## config.mk

```make
export PLATFORM = ihp-sg13g2
export DESIGN_NAME = alu_cmd_seq
export DESIGN_NICKNAME = d
export VERILOG_FILES = /design/src/rtl/alu_cmd_seq.sv
export SDC_FILE = /design/constraint.sdc
export NUM_CORES = 1
export LEC_CHECK = 0
export BUFFER_PORTS_ARGS = -buffer_cell sg13g2_buf_2
export CAP_MARGIN = 20
export CORE_UTILIZATION = 35
export DETAILED_ROUTE_END_ITERATION = 12
export HOLD_SLACK_MARGIN = 0.02
export PLACE_DENSITY = 0.5
export SYNTH_ARGS = -nofsm -noshare
export SYNTH_HDL_FRONTEND = slang
export SYNTH_SLANG_ARGS = --single-unit
```

## constraint.sdc

```tcl
create_clock -name clk -period 1.4 [get_ports clk]
set_clock_uncertainty 0.1 [all_clocks]
set_input_delay 0.28 -clock clk [delete_from_list [all_inputs] [get_ports clk]]
set_output_delay 0.28 -clock clk [all_outputs]
set_load 0.05 [all_outputs]
```

## src/rtl/alu_cmd_seq.sv

```systemverilog
// alu_cmd_seq: host command sequencer driving an ALU enable handshake
// over a 4-entry operand register file.
module alu_cmd_seq #(
    parameter int DWIDTH = 16,
    parameter int TIMEOUT = 15
) (
    input  logic              clk,
    input  logic              rst,
    input  logic              cmd_valid,
    output logic              cmd_ready,
    input  logic [1:0]        cmd_op,
    input  logic [2:0]        cmd_func,
    input  logic [1:0]        cmd_dst,
    input  logic [1:0]        cmd_srca,
    input  logic [1:0]        cmd_srcb,
    input  logic [DWIDTH-1:0] cmd_imm,
    output logic              resp_valid,
    input  logic              resp_ready,
    output logic [DWIDTH-1:0] resp_data,
    output logic              resp_err,
    output logic              alu_en,
    output logic [2:0]        alu_fn,
    output logic [DWIDTH-1:0] alu_opa,
    output logic [DWIDTH-1:0] alu_opb,
    input  logic [DWIDTH-1:0] alu_res,
    input  logic              alu_done
);
    typedef enum logic [1:0] {IDLE, ISSUE, WAIT, RESP} state_t;
    localparam int CW = $clog2(TIMEOUT + 1);
    // WAIT lasts exactly TIMEOUT cycles, so the last count seen is TIMEOUT-1
    localparam logic [CW-1:0] LAST = CW'(TIMEOUT - 1);
    state_t state;
    logic [DWIDTH-1:0] rf [4];
    logic [1:0] dst;
    logic [CW-1:0] cnt;
    assign cmd_ready = state == IDLE;
    assign resp_valid = state == RESP;
    assign alu_en = state == ISSUE;
    always_ff @(posedge clk) begin
        if (rst) begin
            state <= IDLE;
            for (int i = 0; i < 4; i++) rf[i] <= '0;
            dst <= '0;
            cnt <= '0;
            resp_data <= '0;
            resp_err <= 1'b0;
            alu_fn <= '0;
            alu_opa <= '0;
            alu_opb <= '0;
        end else begin
            case (state)
                IDLE: if (cmd_valid) begin
                    resp_err <= 1'b0;
                    case (cmd_op)
                        2'b00: begin
                            rf[cmd_dst] <= cmd_imm;
                            resp_data <= cmd_imm;
                            state <= RESP;
                        end
                        2'b01: begin
                            alu_fn <= cmd_func;
                            alu_opa <= rf[cmd_srca];
                            alu_opb <= rf[cmd_srcb];
                            dst <= cmd_dst;
                            state <= ISSUE;
                        end
                        2'b10: begin
                            resp_data <= rf[cmd_srca];
                            state <= RESP;
                        end
                        default: begin
                            resp_err <= 1'b1;
                            resp_data <= '0;
                            state <= RESP;
                        end
                    endcase
                end
                ISSUE: begin
                    cnt <= '0;
                    state <= WAIT;
                end
                WAIT: if (alu_done) begin
                    rf[dst] <= alu_res;
                    resp_data <= alu_res;
                    resp_err <= 1'b0;
                    state <= RESP;
                end else if (cnt == LAST) begin
                    resp_err <= 1'b1;
                    resp_data <= '0;
                    state <= RESP;
                end else begin
                    cnt <= cnt + 1'b1;
                end
                RESP: if (resp_ready) state <= IDLE;
            endcase
        end
    end
endmodule
```

## ihp-sg13g2_excerpts/config.mk

```make
# Some lines of ihp-sg13g2/config.mk
# A value set with ?= is a default, which the design's own settings replace.
export DONT_USE_CELLS += \
sg13g2_lgcp_1 \
sg13g2_sighold \
sg13g2_slgcp_1 \
sg13g2_dfrbp_2
export IO_PLACER_V ?= Metal2
export IO_PLACER_H ?= Metal3
export CORE_MARGIN ?= 17.5
export PLACE_DENSITY ?= 0.65
export MIN_ROUTING_LAYER    ?= Metal2
export MAX_ROUTING_LAYER    ?= Metal5
```

## ihp-sg13g2_excerpts/tech.lef

```lef
# Some lines of ihp-sg13g2/lef/sg13g2_tech.lef
LAYER Metal1
  TYPE ROUTING ;
  DIRECTION HORIZONTAL ;
  PITCH 0.42 ;
  WIDTH 0.16 ;
END Metal1
LAYER Metal2
  TYPE ROUTING ;
  DIRECTION VERTICAL ;
  PITCH 0.48 ;
  WIDTH 0.20 ;
END Metal2
LAYER Metal3
  TYPE ROUTING ;
  DIRECTION HORIZONTAL ;
  PITCH 0.42 ;
  WIDTH 0.20 ;
END Metal3
LAYER Metal4
  TYPE ROUTING ;
  DIRECTION VERTICAL ;
  PITCH 0.48 ;
  WIDTH 0.20 ;
END Metal4
LAYER Metal5
  TYPE ROUTING ;
  DIRECTION HORIZONTAL ;
  PITCH 0.42 ;
  WIDTH 0.20 ;
END Metal5
# Some lines of ihp-sg13g2/lef/sg13g2_stdcell.lef
SITE CoreSite
  CLASS CORE ;
  SIZE 0.48 BY 3.78 ;
END CoreSite
```

## ihp-sg13g2_excerpts/setRC.tcl

```tcl
# Some lines of ihp-sg13g2/setRC.tcl
# Resistance in kohm and capacitance in pF, per um of wire. Final timing uses extracted values instead.
set_layer_rc -layer Metal2 -resistance 2.53519E-03 -capacitance 1.69121E-04
set_layer_rc -layer Metal3 -resistance 1.54329E-03 -capacitance 1.82832E-04
set_layer_rc -layer Metal4 -resistance 6.31424E-04 -capacitance 1.66454E-04
set_layer_rc -layer Metal5 -resistance 6.84051E-04 -capacitance 8.57431E-05
set_wire_rc -signal -resistance 2.07259E-03 -capacitance 1.73072E-04
set_wire_rc -clock -resistance 2.48603E-03 -capacitance 1.44812E-04
```

## ihp-sg13g2_excerpts/cells.lib

```liberty
/* Parts of the Liberty data used for synthesis and timing (excerpt, values as in the source). It
   holds, for a selection of cell families, the type with the most instances after synthesis. It
   also covers part of the worst setup path after synthesis. Delay tables are given for some arcs of
   that path, cut to the rows and columns near its slews and loads. Where several tables fit an
   arc's edges, the slowest sets its delay; tables that set no delay on this path are left out.
   Other cells, attributes and tables are omitted. */
/* ihp-sg13g2/lib/sg13g2_stdcell_typ_1p20V_25C.lib */
library (sg13g2_stdcell_typ_1p20V_25C) {
  delay_model : table_lookup;
  capacitive_load_unit (1,pf);
  leakage_power_unit : "1pW";
  time_unit : "1ns";
  voltage_unit : "1V";
  nom_temperature : 25;
  nom_voltage : 1.2;
  operating_conditions (sg13g2_stdcell_typ_1p20V_25C) {
    process : 1;
    temperature : 25;
    voltage : 1.2;
  }
  lu_table_template (TIMING_DELAY_7x7ds1) {
    variable_1 : input_net_transition;
    variable_2 : total_output_net_capacitance;
  }
  cell (sg13g2_a221oi_1) {
    area : 14.5152;
    cell_leakage_power : 157.856;
    pin (Y) {
      direction : "output";
      function : "!((A1*A2)+(B1*B2)+C1)";
    }
    pin (A1) {
      direction : "input";
      capacitance : 0.00296655;
    }
    pin (A2) {
      direction : "input";
      capacitance : 0.00300247;
    }
    pin (B1) {
      direction : "input";
      capacitance : 0.00292453;
    }
    pin (B2) {
      direction : "input";
      capacitance : 0.00302059;
    }
    pin (C1) {
      direction : "input";
      capacitance : 0.0028559;
    }
  }
  cell (sg13g2_a22oi_1) {
    area : 10.8486;
    pin (Y) {
      direction : "output";
      function : "!((A1*A2)+(B1*B2))";
      timing () {
        related_pin : "A2";
        timing_sense : negative_unate;
        timing_type : combinational;
        when : "(A1 * B1)";
        cell_fall (TIMING_DELAY_7x7ds1) {
          index_1 ("0.0186, 0.0966");
          index_2 ("0.001, 0.0234");
          values ( \
            "0.0483823, 0.143352", \
            "0.0785711, 0.180684" \
          );
        }
      }
    }
    pin (A1) {
      direction : "input";
      capacitance : 0.00310361;
    }
    pin (A2) {
      direction : "input";
      capacitance : 0.00309569;
    }
    pin (B1) {
      direction : "input";
      capacitance : 0.00303787;
    }
    pin (B2) {
      direction : "input";
      capacitance : 0.00301539;
    }
  }
  cell (sg13g2_and4_1) {
    area : 14.5152;
    pin (X) {
      direction : "output";
      function : "(A*B*C*D)";
      timing () {
        related_pin : "D";
        timing_sense : positive_unate;
        timing_type : combinational;
        cell_rise (TIMING_DELAY_7x7ds1) {
          index_1 ("0.0186, 0.0966");
          index_2 ("0.001, 0.0234, 0.039");
          values ( \
            "0.139669, 0.222515, 0.268042", \
            "0.167619, 0.250848, 0.296248" \
          );
        }
      }
    }
    pin (A) {
      direction : "input";
      capacitance : 0.00236977;
    }
    pin (B) {
      direction : "input";
      capacitance : 0.00249579;
    }
    pin (C) {
      direction : "input";
      capacitance : 0.00249119;
    }
    pin (D) {
      direction : "input";
      capacitance : 0.00249915;
    }
  }
  cell (sg13g2_buf_4) {
    area : 14.5152;
    pin (X) {
      direction : "output";
      function : "A";
      timing () {
        related_pin : "A";
        timing_sense : positive_unate;
        timing_type : combinational;
        cell_fall (TIMING_DELAY_7x7ds1) {
          index_1 ("0.0186, 0.0966");
          index_2 ("0.001, 0.0936");
          values ( \
            "0.0624446, 0.126646", \
            "0.0998451, 0.165055" \
          );
        }
      }
    }
    pin (A) {
      direction : "input";
      capacitance : 0.00370215;
    }
  }
  cell (sg13g2_buf_8) {
    area : 23.5872;
    pin (X) {
      direction : "output";
      function : "A";
      timing () {
        related_pin : "A";
        timing_sense : positive_unate;
        timing_type : combinational;
        cell_rise (TIMING_DELAY_7x7ds1) {
          index_1 ("0.0186, 0.0966");
          index_2 ("0.001, 0.1872");
          values ( \
            "0.0558704, 0.128711", \
            "0.0936785, 0.167695" \
          );
        }
        cell_fall (TIMING_DELAY_7x7ds1) {
          index_1 ("0.0186, 0.0966");
          index_2 ("0.001, 0.1872");
          values ( \
            "0.0630408, 0.128584", \
            "0.100198, 0.166951" \
          );
        }
      }
    }
    pin (A) {
      direction : "input";
      capacitance : 0.00856578;
    }
  }
  cell (sg13g2_dfrbpq_1) {
    area : 48.9888;
    cell_leakage_power : 510.516;
    pin (Q) {
      direction : "output";
      function : "IQ";
    }
    pin (CLK) {
      direction : "input";
      capacitance : 0.00276968;
    }
    pin (D) {
      direction : "input";
      capacitance : 0.00141962;
    }
    pin (RESET_B) {
      direction : "input";
      capacitance : 0.00508666;
    }
    ff (IQ,IQN) {
      clear : "RESET_B'";
      clocked_on : "CLK";
      next_state : "D";
    }
  }
  cell (sg13g2_mux2_1) {
    area : 18.144;
    cell_leakage_power : 246.339;
    pin (X) {
      direction : "output";
      function : "(!S*A0)+(S*A1)";
      timing () {
        related_pin : "S";
        timing_sense : negative_unate;
        timing_type : combinational;
        when : "(A0 * !A1)";
        cell_rise (TIMING_DELAY_7x7ds1) {
          index_1 ("0.0186, 0.0966");
          index_2 ("0.001, 0.0234, 0.039");
          values ( \
            "0.115562, 0.184804, 0.228487", \
            "0.148863, 0.218209, 0.261906" \
          );
        }
      }
    }
    pin (A0) {
      direction : "input";
      capacitance : 0.00278055;
    }
    pin (A1) {
      direction : "input";
      capacitance : 0.00288461;
    }
    pin (S) {
      direction : "input";
      capacitance : 0.00505031;
    }
  }
  cell (sg13g2_nand2_1) {
    area : 7.2576;
    cell_leakage_power : 81.2456;
    pin (Y) {
      direction : "output";
      function : "!(A*B)";
    }
    pin (A) {
      direction : "input";
      capacitance : 0.00288593;
    }
    pin (B) {
      direction : "input";
      capacitance : 0.00297812;
    }
  }
  cell (sg13g2_nor2b_1) {
    area : 9.072;
    cell_leakage_power : 130.258;
    pin (Y) {
      direction : "output";
      function : "!(A+!B_N)";
    }
    pin (A) {
      direction : "input";
      capacitance : 0.00292348;
    }
    pin (B_N) {
      direction : "input";
      capacitance : 0.00226593;
    }
  }
  cell (sg13g2_nor3_2) {
    area : 16.3296;
    pin (Y) {
      direction : "output";
      function : "!(A+B+C)";
      timing () {
        related_pin : "C";
        timing_sense : negative_unate;
        timing_type : combinational;
        cell_rise (TIMING_DELAY_7x7ds1) {
          index_1 ("0.0186, 0.0966, 0.174");
          index_2 ("0.001, 0.0468");
          values ( \
            "0.0462979, 0.253526", \
            "0.0695274, 0.282839", \
            "0.0837911, 0.313448" \
          );
        }
      }
    }
    pin (A) {
      direction : "input";
      capacitance : 0.00575969;
    }
    pin (B) {
      direction : "input";
      capacitance : 0.0057518;
    }
    pin (C) {
      direction : "input";
      capacitance : 0.00557185;
    }
  }
}
```

* The excerpt's cells in the synthesized netlist
** Cells by type
- dfrbpq_1 :: count 124, area of all instances 6074.6 µm²
- nand2_1 :: count 91, area of all instances 660.4 µm²
- a221oi_1 :: count 50, area of all instances 725.8 µm²
- mux2_1 :: count 48, area of all instances 870.9 µm²
- nor2b_1 :: count 35, area of all instances 317.5 µm²
- buf_4 :: count 13, area of all instances 188.7 µm²
- buf_8 :: count 11, area of all instances 259.5 µm²
- nor3_2 :: count 2, area of all instances 32.7 µm²
- and4_1 :: count 2, area of all instances 29.0 µm²
- a22oi_1 :: count 2, area of all instances 21.7 µm²
- types not in the excerpt (22) :: count 273, area of all instances 3518.1 µm²
- total :: count 651, area of all instances 12698.9 µm²

* Cell delays on the worst setup path before layout
Ideal clock, no wire load.
** Start of the path
- Path type :: in2reg
- Arrival at the input port :: 0.2800 ns
** Arcs
- buf_4 :: pins A to X, transitions fall to fall, slew at the input 0.0000 ns, load 0.0219 pF, arc delay 0.0679 ns
- nor3_2 :: pins C to Y, transitions fall to rise, slew at the input 0.0310 ns, load 0.0064 pF, arc delay 0.0746 ns
- and4_1 :: pins D to X, transitions rise to rise, slew at the input 0.0780 ns, load 0.0087 pF, arc delay 0.1896 ns
- buf_8 :: pins A to X, transitions rise to rise, slew at the input 0.0608 ns, load 0.0290 pF, arc delay 0.0873 ns
- a22oi_1 :: pins A2 to Y, transitions rise to fall, slew at the input 0.0297 ns, load 0.0036 pF, arc delay 0.0636 ns
- buf_4 :: pins A to X, transitions fall to fall, slew at the input 0.0538 ns, load 0.0384 pF, arc delay 0.1054 ns
- buf_8 :: pins A to X, transitions fall to fall, slew at the input 0.0445 ns, load 0.0500 pF, arc delay 0.0928 ns
- mux2_1 :: pins S to X, transitions fall to rise, slew at the input 0.0348 ns, load 0.0014 pF, arc delay 0.1238 ns
** At the end point
- Arrival time :: 1.0850 ns
- Required time :: 1.1819 ns
- Slack :: 0.0969 ns

==> PnR_summary.wiki <==
{| class="wikitable"
! Metric !! Value
|-
| Gate Count Post-Synth || 651
|-
| Initial Utilization || 0.353
|-
| Violations in the final reports || fanout limit
|-
| Transition time at the pin with the least slew margin || 0.241 ns
|-
| Deepest level of the CTS H-tree || 5
|-
| Total Die Area || 50800 sq um
|-
| Count of buffers from port buffering || 102
|-
| Total power of the final layout || 10.7 mW
|-
| Setup violations, final || 0
|-
| Pre-CTS worst setup slack || -0.245 ns
|-
| Final number of max-transition violations || 0
|-
| Count of synthesis-stage warnings from yosys || 1
|-
| Via count of the routed design || 5962
|-
| Final-report hold violation count || 0
|-
| Clk sink count || 124
|-
| Wire length on Metal2 || 14500 um
|-
| Global-route wire length before repair || 46900 um
|-
| Share of cells above drive strength 1 || 0.217
|-
| Number of placed I/O pins || 103
|-
| Largest fanout of any net on the critical path || 8
|-
| Skew-Pair Late Insertion Delay || 0.38 ns
|-
| Number of max-fanout violations in the final report || 1
|-
| Worst max-slew margin expressed relative to the limit || 0.904
|-
| Delay of the slowest critical-path stage || 0.21 ns
|-
| Share of Yosys cell area claimed by the top area cell type || 0.478
|-
| Setup CP Type || flop to flop
|-
| Hold Slack || 0.0444 ns
|-
| Run status || complete, but fails checks
|-
| Remaining number of nets flagged by the antenna check after routing || 0
|-
| Metal4 WL post-DR || 908 um
|-
| Hpwl dp || 24500 um
|-
| DRC Markers || 0
|-
| Final Wtd Congestion || 0.537
|-
| Area growth from synthesis to final layout || 33.2%
|-
| Final wirelength || 30500 um
|-
| Commonest non-fill, non-tap cells in the layout || buf_2 (126), tiehi (124), dfrbpq_1 (122)
|-
| Min setup slack post-route || 0.0177 ns
|-
| Well tap count || 0
|-
| Die outline width || 225 um
|-
| Average footprint of a synthesized cell || 19.5 sq um
|-
| Number of nets in the final layout || 1063
|-
| Drt initial violations || 357
|-
| Number of buffers inserted during clock tree synthesis || 49
|-
| Class of the tightest hold or removal check || primary input to flop
|-
| Leak Pwr || 1290 nW
|-
| Slowest CP cell || dfrbpq_2
|-
| Worst path arrival time || 1.53 ns
|-
| Final critical path time including I/O delays and setup || 1.38 ns
|-
| Most frequent standard cell in the layout excluding fill and tap cells || buf_2
|-
| Metal2 GRT Util || 0.183
|-
| Most used routing layer in global routing || Metal2
|-
| Nature of the critical path endpoint || flop
|-
| Post-route fraction of the period consumed by the critical path || 0.987
|-
| Overflow left after global routing || 0
|-
| Power density over the cells || 633 nW/um^2
|-
| Chip height || 225 um
|-
| Count of max-cap constraint violations || 0
|-
| Drt pass-1 iters || 4
|-
| Category of the worst setup path launch point || flop
|-
| WL per Instance || 30.0 um
|-
| Largest cells by area after synthesis || dfrbpq_1 (48%), mux4_1 (9.6%), mux2_1 (6.9%), a221oi_1 (5.7%), nand2_1 (5.2%)
|-
| Cell-by-cell trace of the critical path || buf_1 > nor2b_2 > buf_1 > a21oi_1 > a221oi_1 > buf_2 > buf_2 > mux2_1
|-
| Number of cell rows || 50
|-
| Maximum vdd drop || 0.00741 V
|-
| Placeable core area || 35900 sq um
|-
| Achievable frequency || 0.723 GHz
|-
| CTS tree || done
|-
| Yosys top cell by area || dfrbpq_1
|-
| Required time of the critical path || 1.55 ns
|-
| ANT cells || 0
|-
| Metal4 track utilization from global routing || 0.00172
|-
| Root Buffer || buf_8
|-
| Routed via count divided by cell count || 5.86
|-
| Accumulated negative setup slack || 0 ns
|-
| GRT Util Overall || 0.0813
|-
| Max Buffers Root-to-Sink || 3
|-
| Number of antenna violations at the first check in global routing || 0
|-
| Yosys cell types || 32
|-
| Area of the mapped netlist || 12700 sq um
|-
| Detail Route Metal3 WL || 15100 um
|-
| GR Layer Usage Metal3 || 0.144
|-
| Register bit total from synthesis || 124
|-
| RSZ-0062 raised after global routing || true
|-
| Sequential cell area fraction in the yosys report || 0.478
|-
| Largest net degree at the start of global routing || 17
|-
| Via count of the first global-routing pass || 6605
|-
| CTS clk-pin slew, worst paths || 0.02 ns
|}
[worst max-delay path, delay by kind of cell (launching register included)]
| kind | cells | cell delay, ns |
|---|---|---|
| AOI/OAI and AO/OA | 2 | 0.22 |
| buffers and inverters | 4 | 0.47 |
| DFF | 1 | 0.21 |
| muxes | 1 | 0.19 |
| and+or+nand+nor | 1 | 0.08 |
[final timing paths]
check                                start  endpoint  slack, ns  depth (start not counted)
worst min-delay path            cmd_dst[0]    dst[0]       0.04                          3
worst max register to register    state[0]  rf[3][5]       0.02                          8
worst max-delay path              state[0]  rf[3][5]       0.02                          8
worst min register to register    resp_err  resp_err       0.19                          2
[report_power, final]
part / internal [mW] / switching, mW
combinational: 0.431 / 0.537
clock: 3.39 / 1.38
sequential: 4.93 / 0.0481
total: 8.75 / 1.96
[final cells by class]
type | count | area, sq um
Timing Repair Buffer | 263 | 2630
Inverter | 10 | 56.2
Clock buffer | 49 | 1500
Sequential cell | 124 | 6080
Multi-Input combinational cell | 443 | 5730
Tie cell | 124 | 900
Clock inverter | 4 | 21.8
Fill cell | 2127 | 19000
[cell usage after synthesis (all sizes together)]
library cell and n:
dfrbpq 124, nand2 91, buf 73, a221oi 50, a21oi 48, mux2 48, nand4 36, nor2b 36
mux4 32, nor2 25, and3 19, a21o 17, inv 10, and2 8, o21ai 8, nand2b 5
nor3 4, nor4 4, nand3b 3, a22oi 2, and4 2, nand3 2, or2 1, or3 1
or4 1, tiehi 1
[flip-flops by register name (all words and copies together) (netlist names)]
signal     cells
alu_opa       16
resp_data     16
alu_fn         3
cnt            4
state          2
rf            64
resp_err       1
alu_opb       16
dst            2
[cell families (layout without fill, tap and decap cells)]
| logic type | after synthesis | in the layout | share of synthesized area |
|---|---|---|---|
| AOI/OAI and AO/OA | 125 | 125 | 0.116 |
| buffers and inverters | 83 | 326 | 0.0719 |
| DFF | 124 | 124 | 0.478 |
| muxes | 80 | 80 | 0.165 |
| other | 1 | 124 | 0.000572 |
| and+or+nand+nor | 238 | 238 | 0.169 |
[what timing repair did]
action / CTS / global route
hold endpoints to repair: 5 / 0
pin swaps: 1 / 7
setup buffers: 0 / 7
hold buffers: 5 / 0
setup endpoints to repair: 24 / 33
gates resized for setup: 10 / 11
[routing by layer]
| layer | up-vias | part of all wire |
|---|---|---|
| Metal1 | 3145 | - |
| Metal2 | 2699 | 0.47 |
| Metal4 | 0 | 0.030 |
| Metal3 | 118 | 0.50 |
| Metal5 | - | 0 |
[stage by stage]
stage	std cells	area, sq um	util
3_5_place_dp	953	15200	0.422
5_1_grt	1017	16900	0.471
2_1_floorplan	774	13600	-
6_report	1017	16900	0.471
3_3_place_gp	953	15200	0.422
4_1_cts	1010	16800	0.468
(Power assumes the default switching activity.)
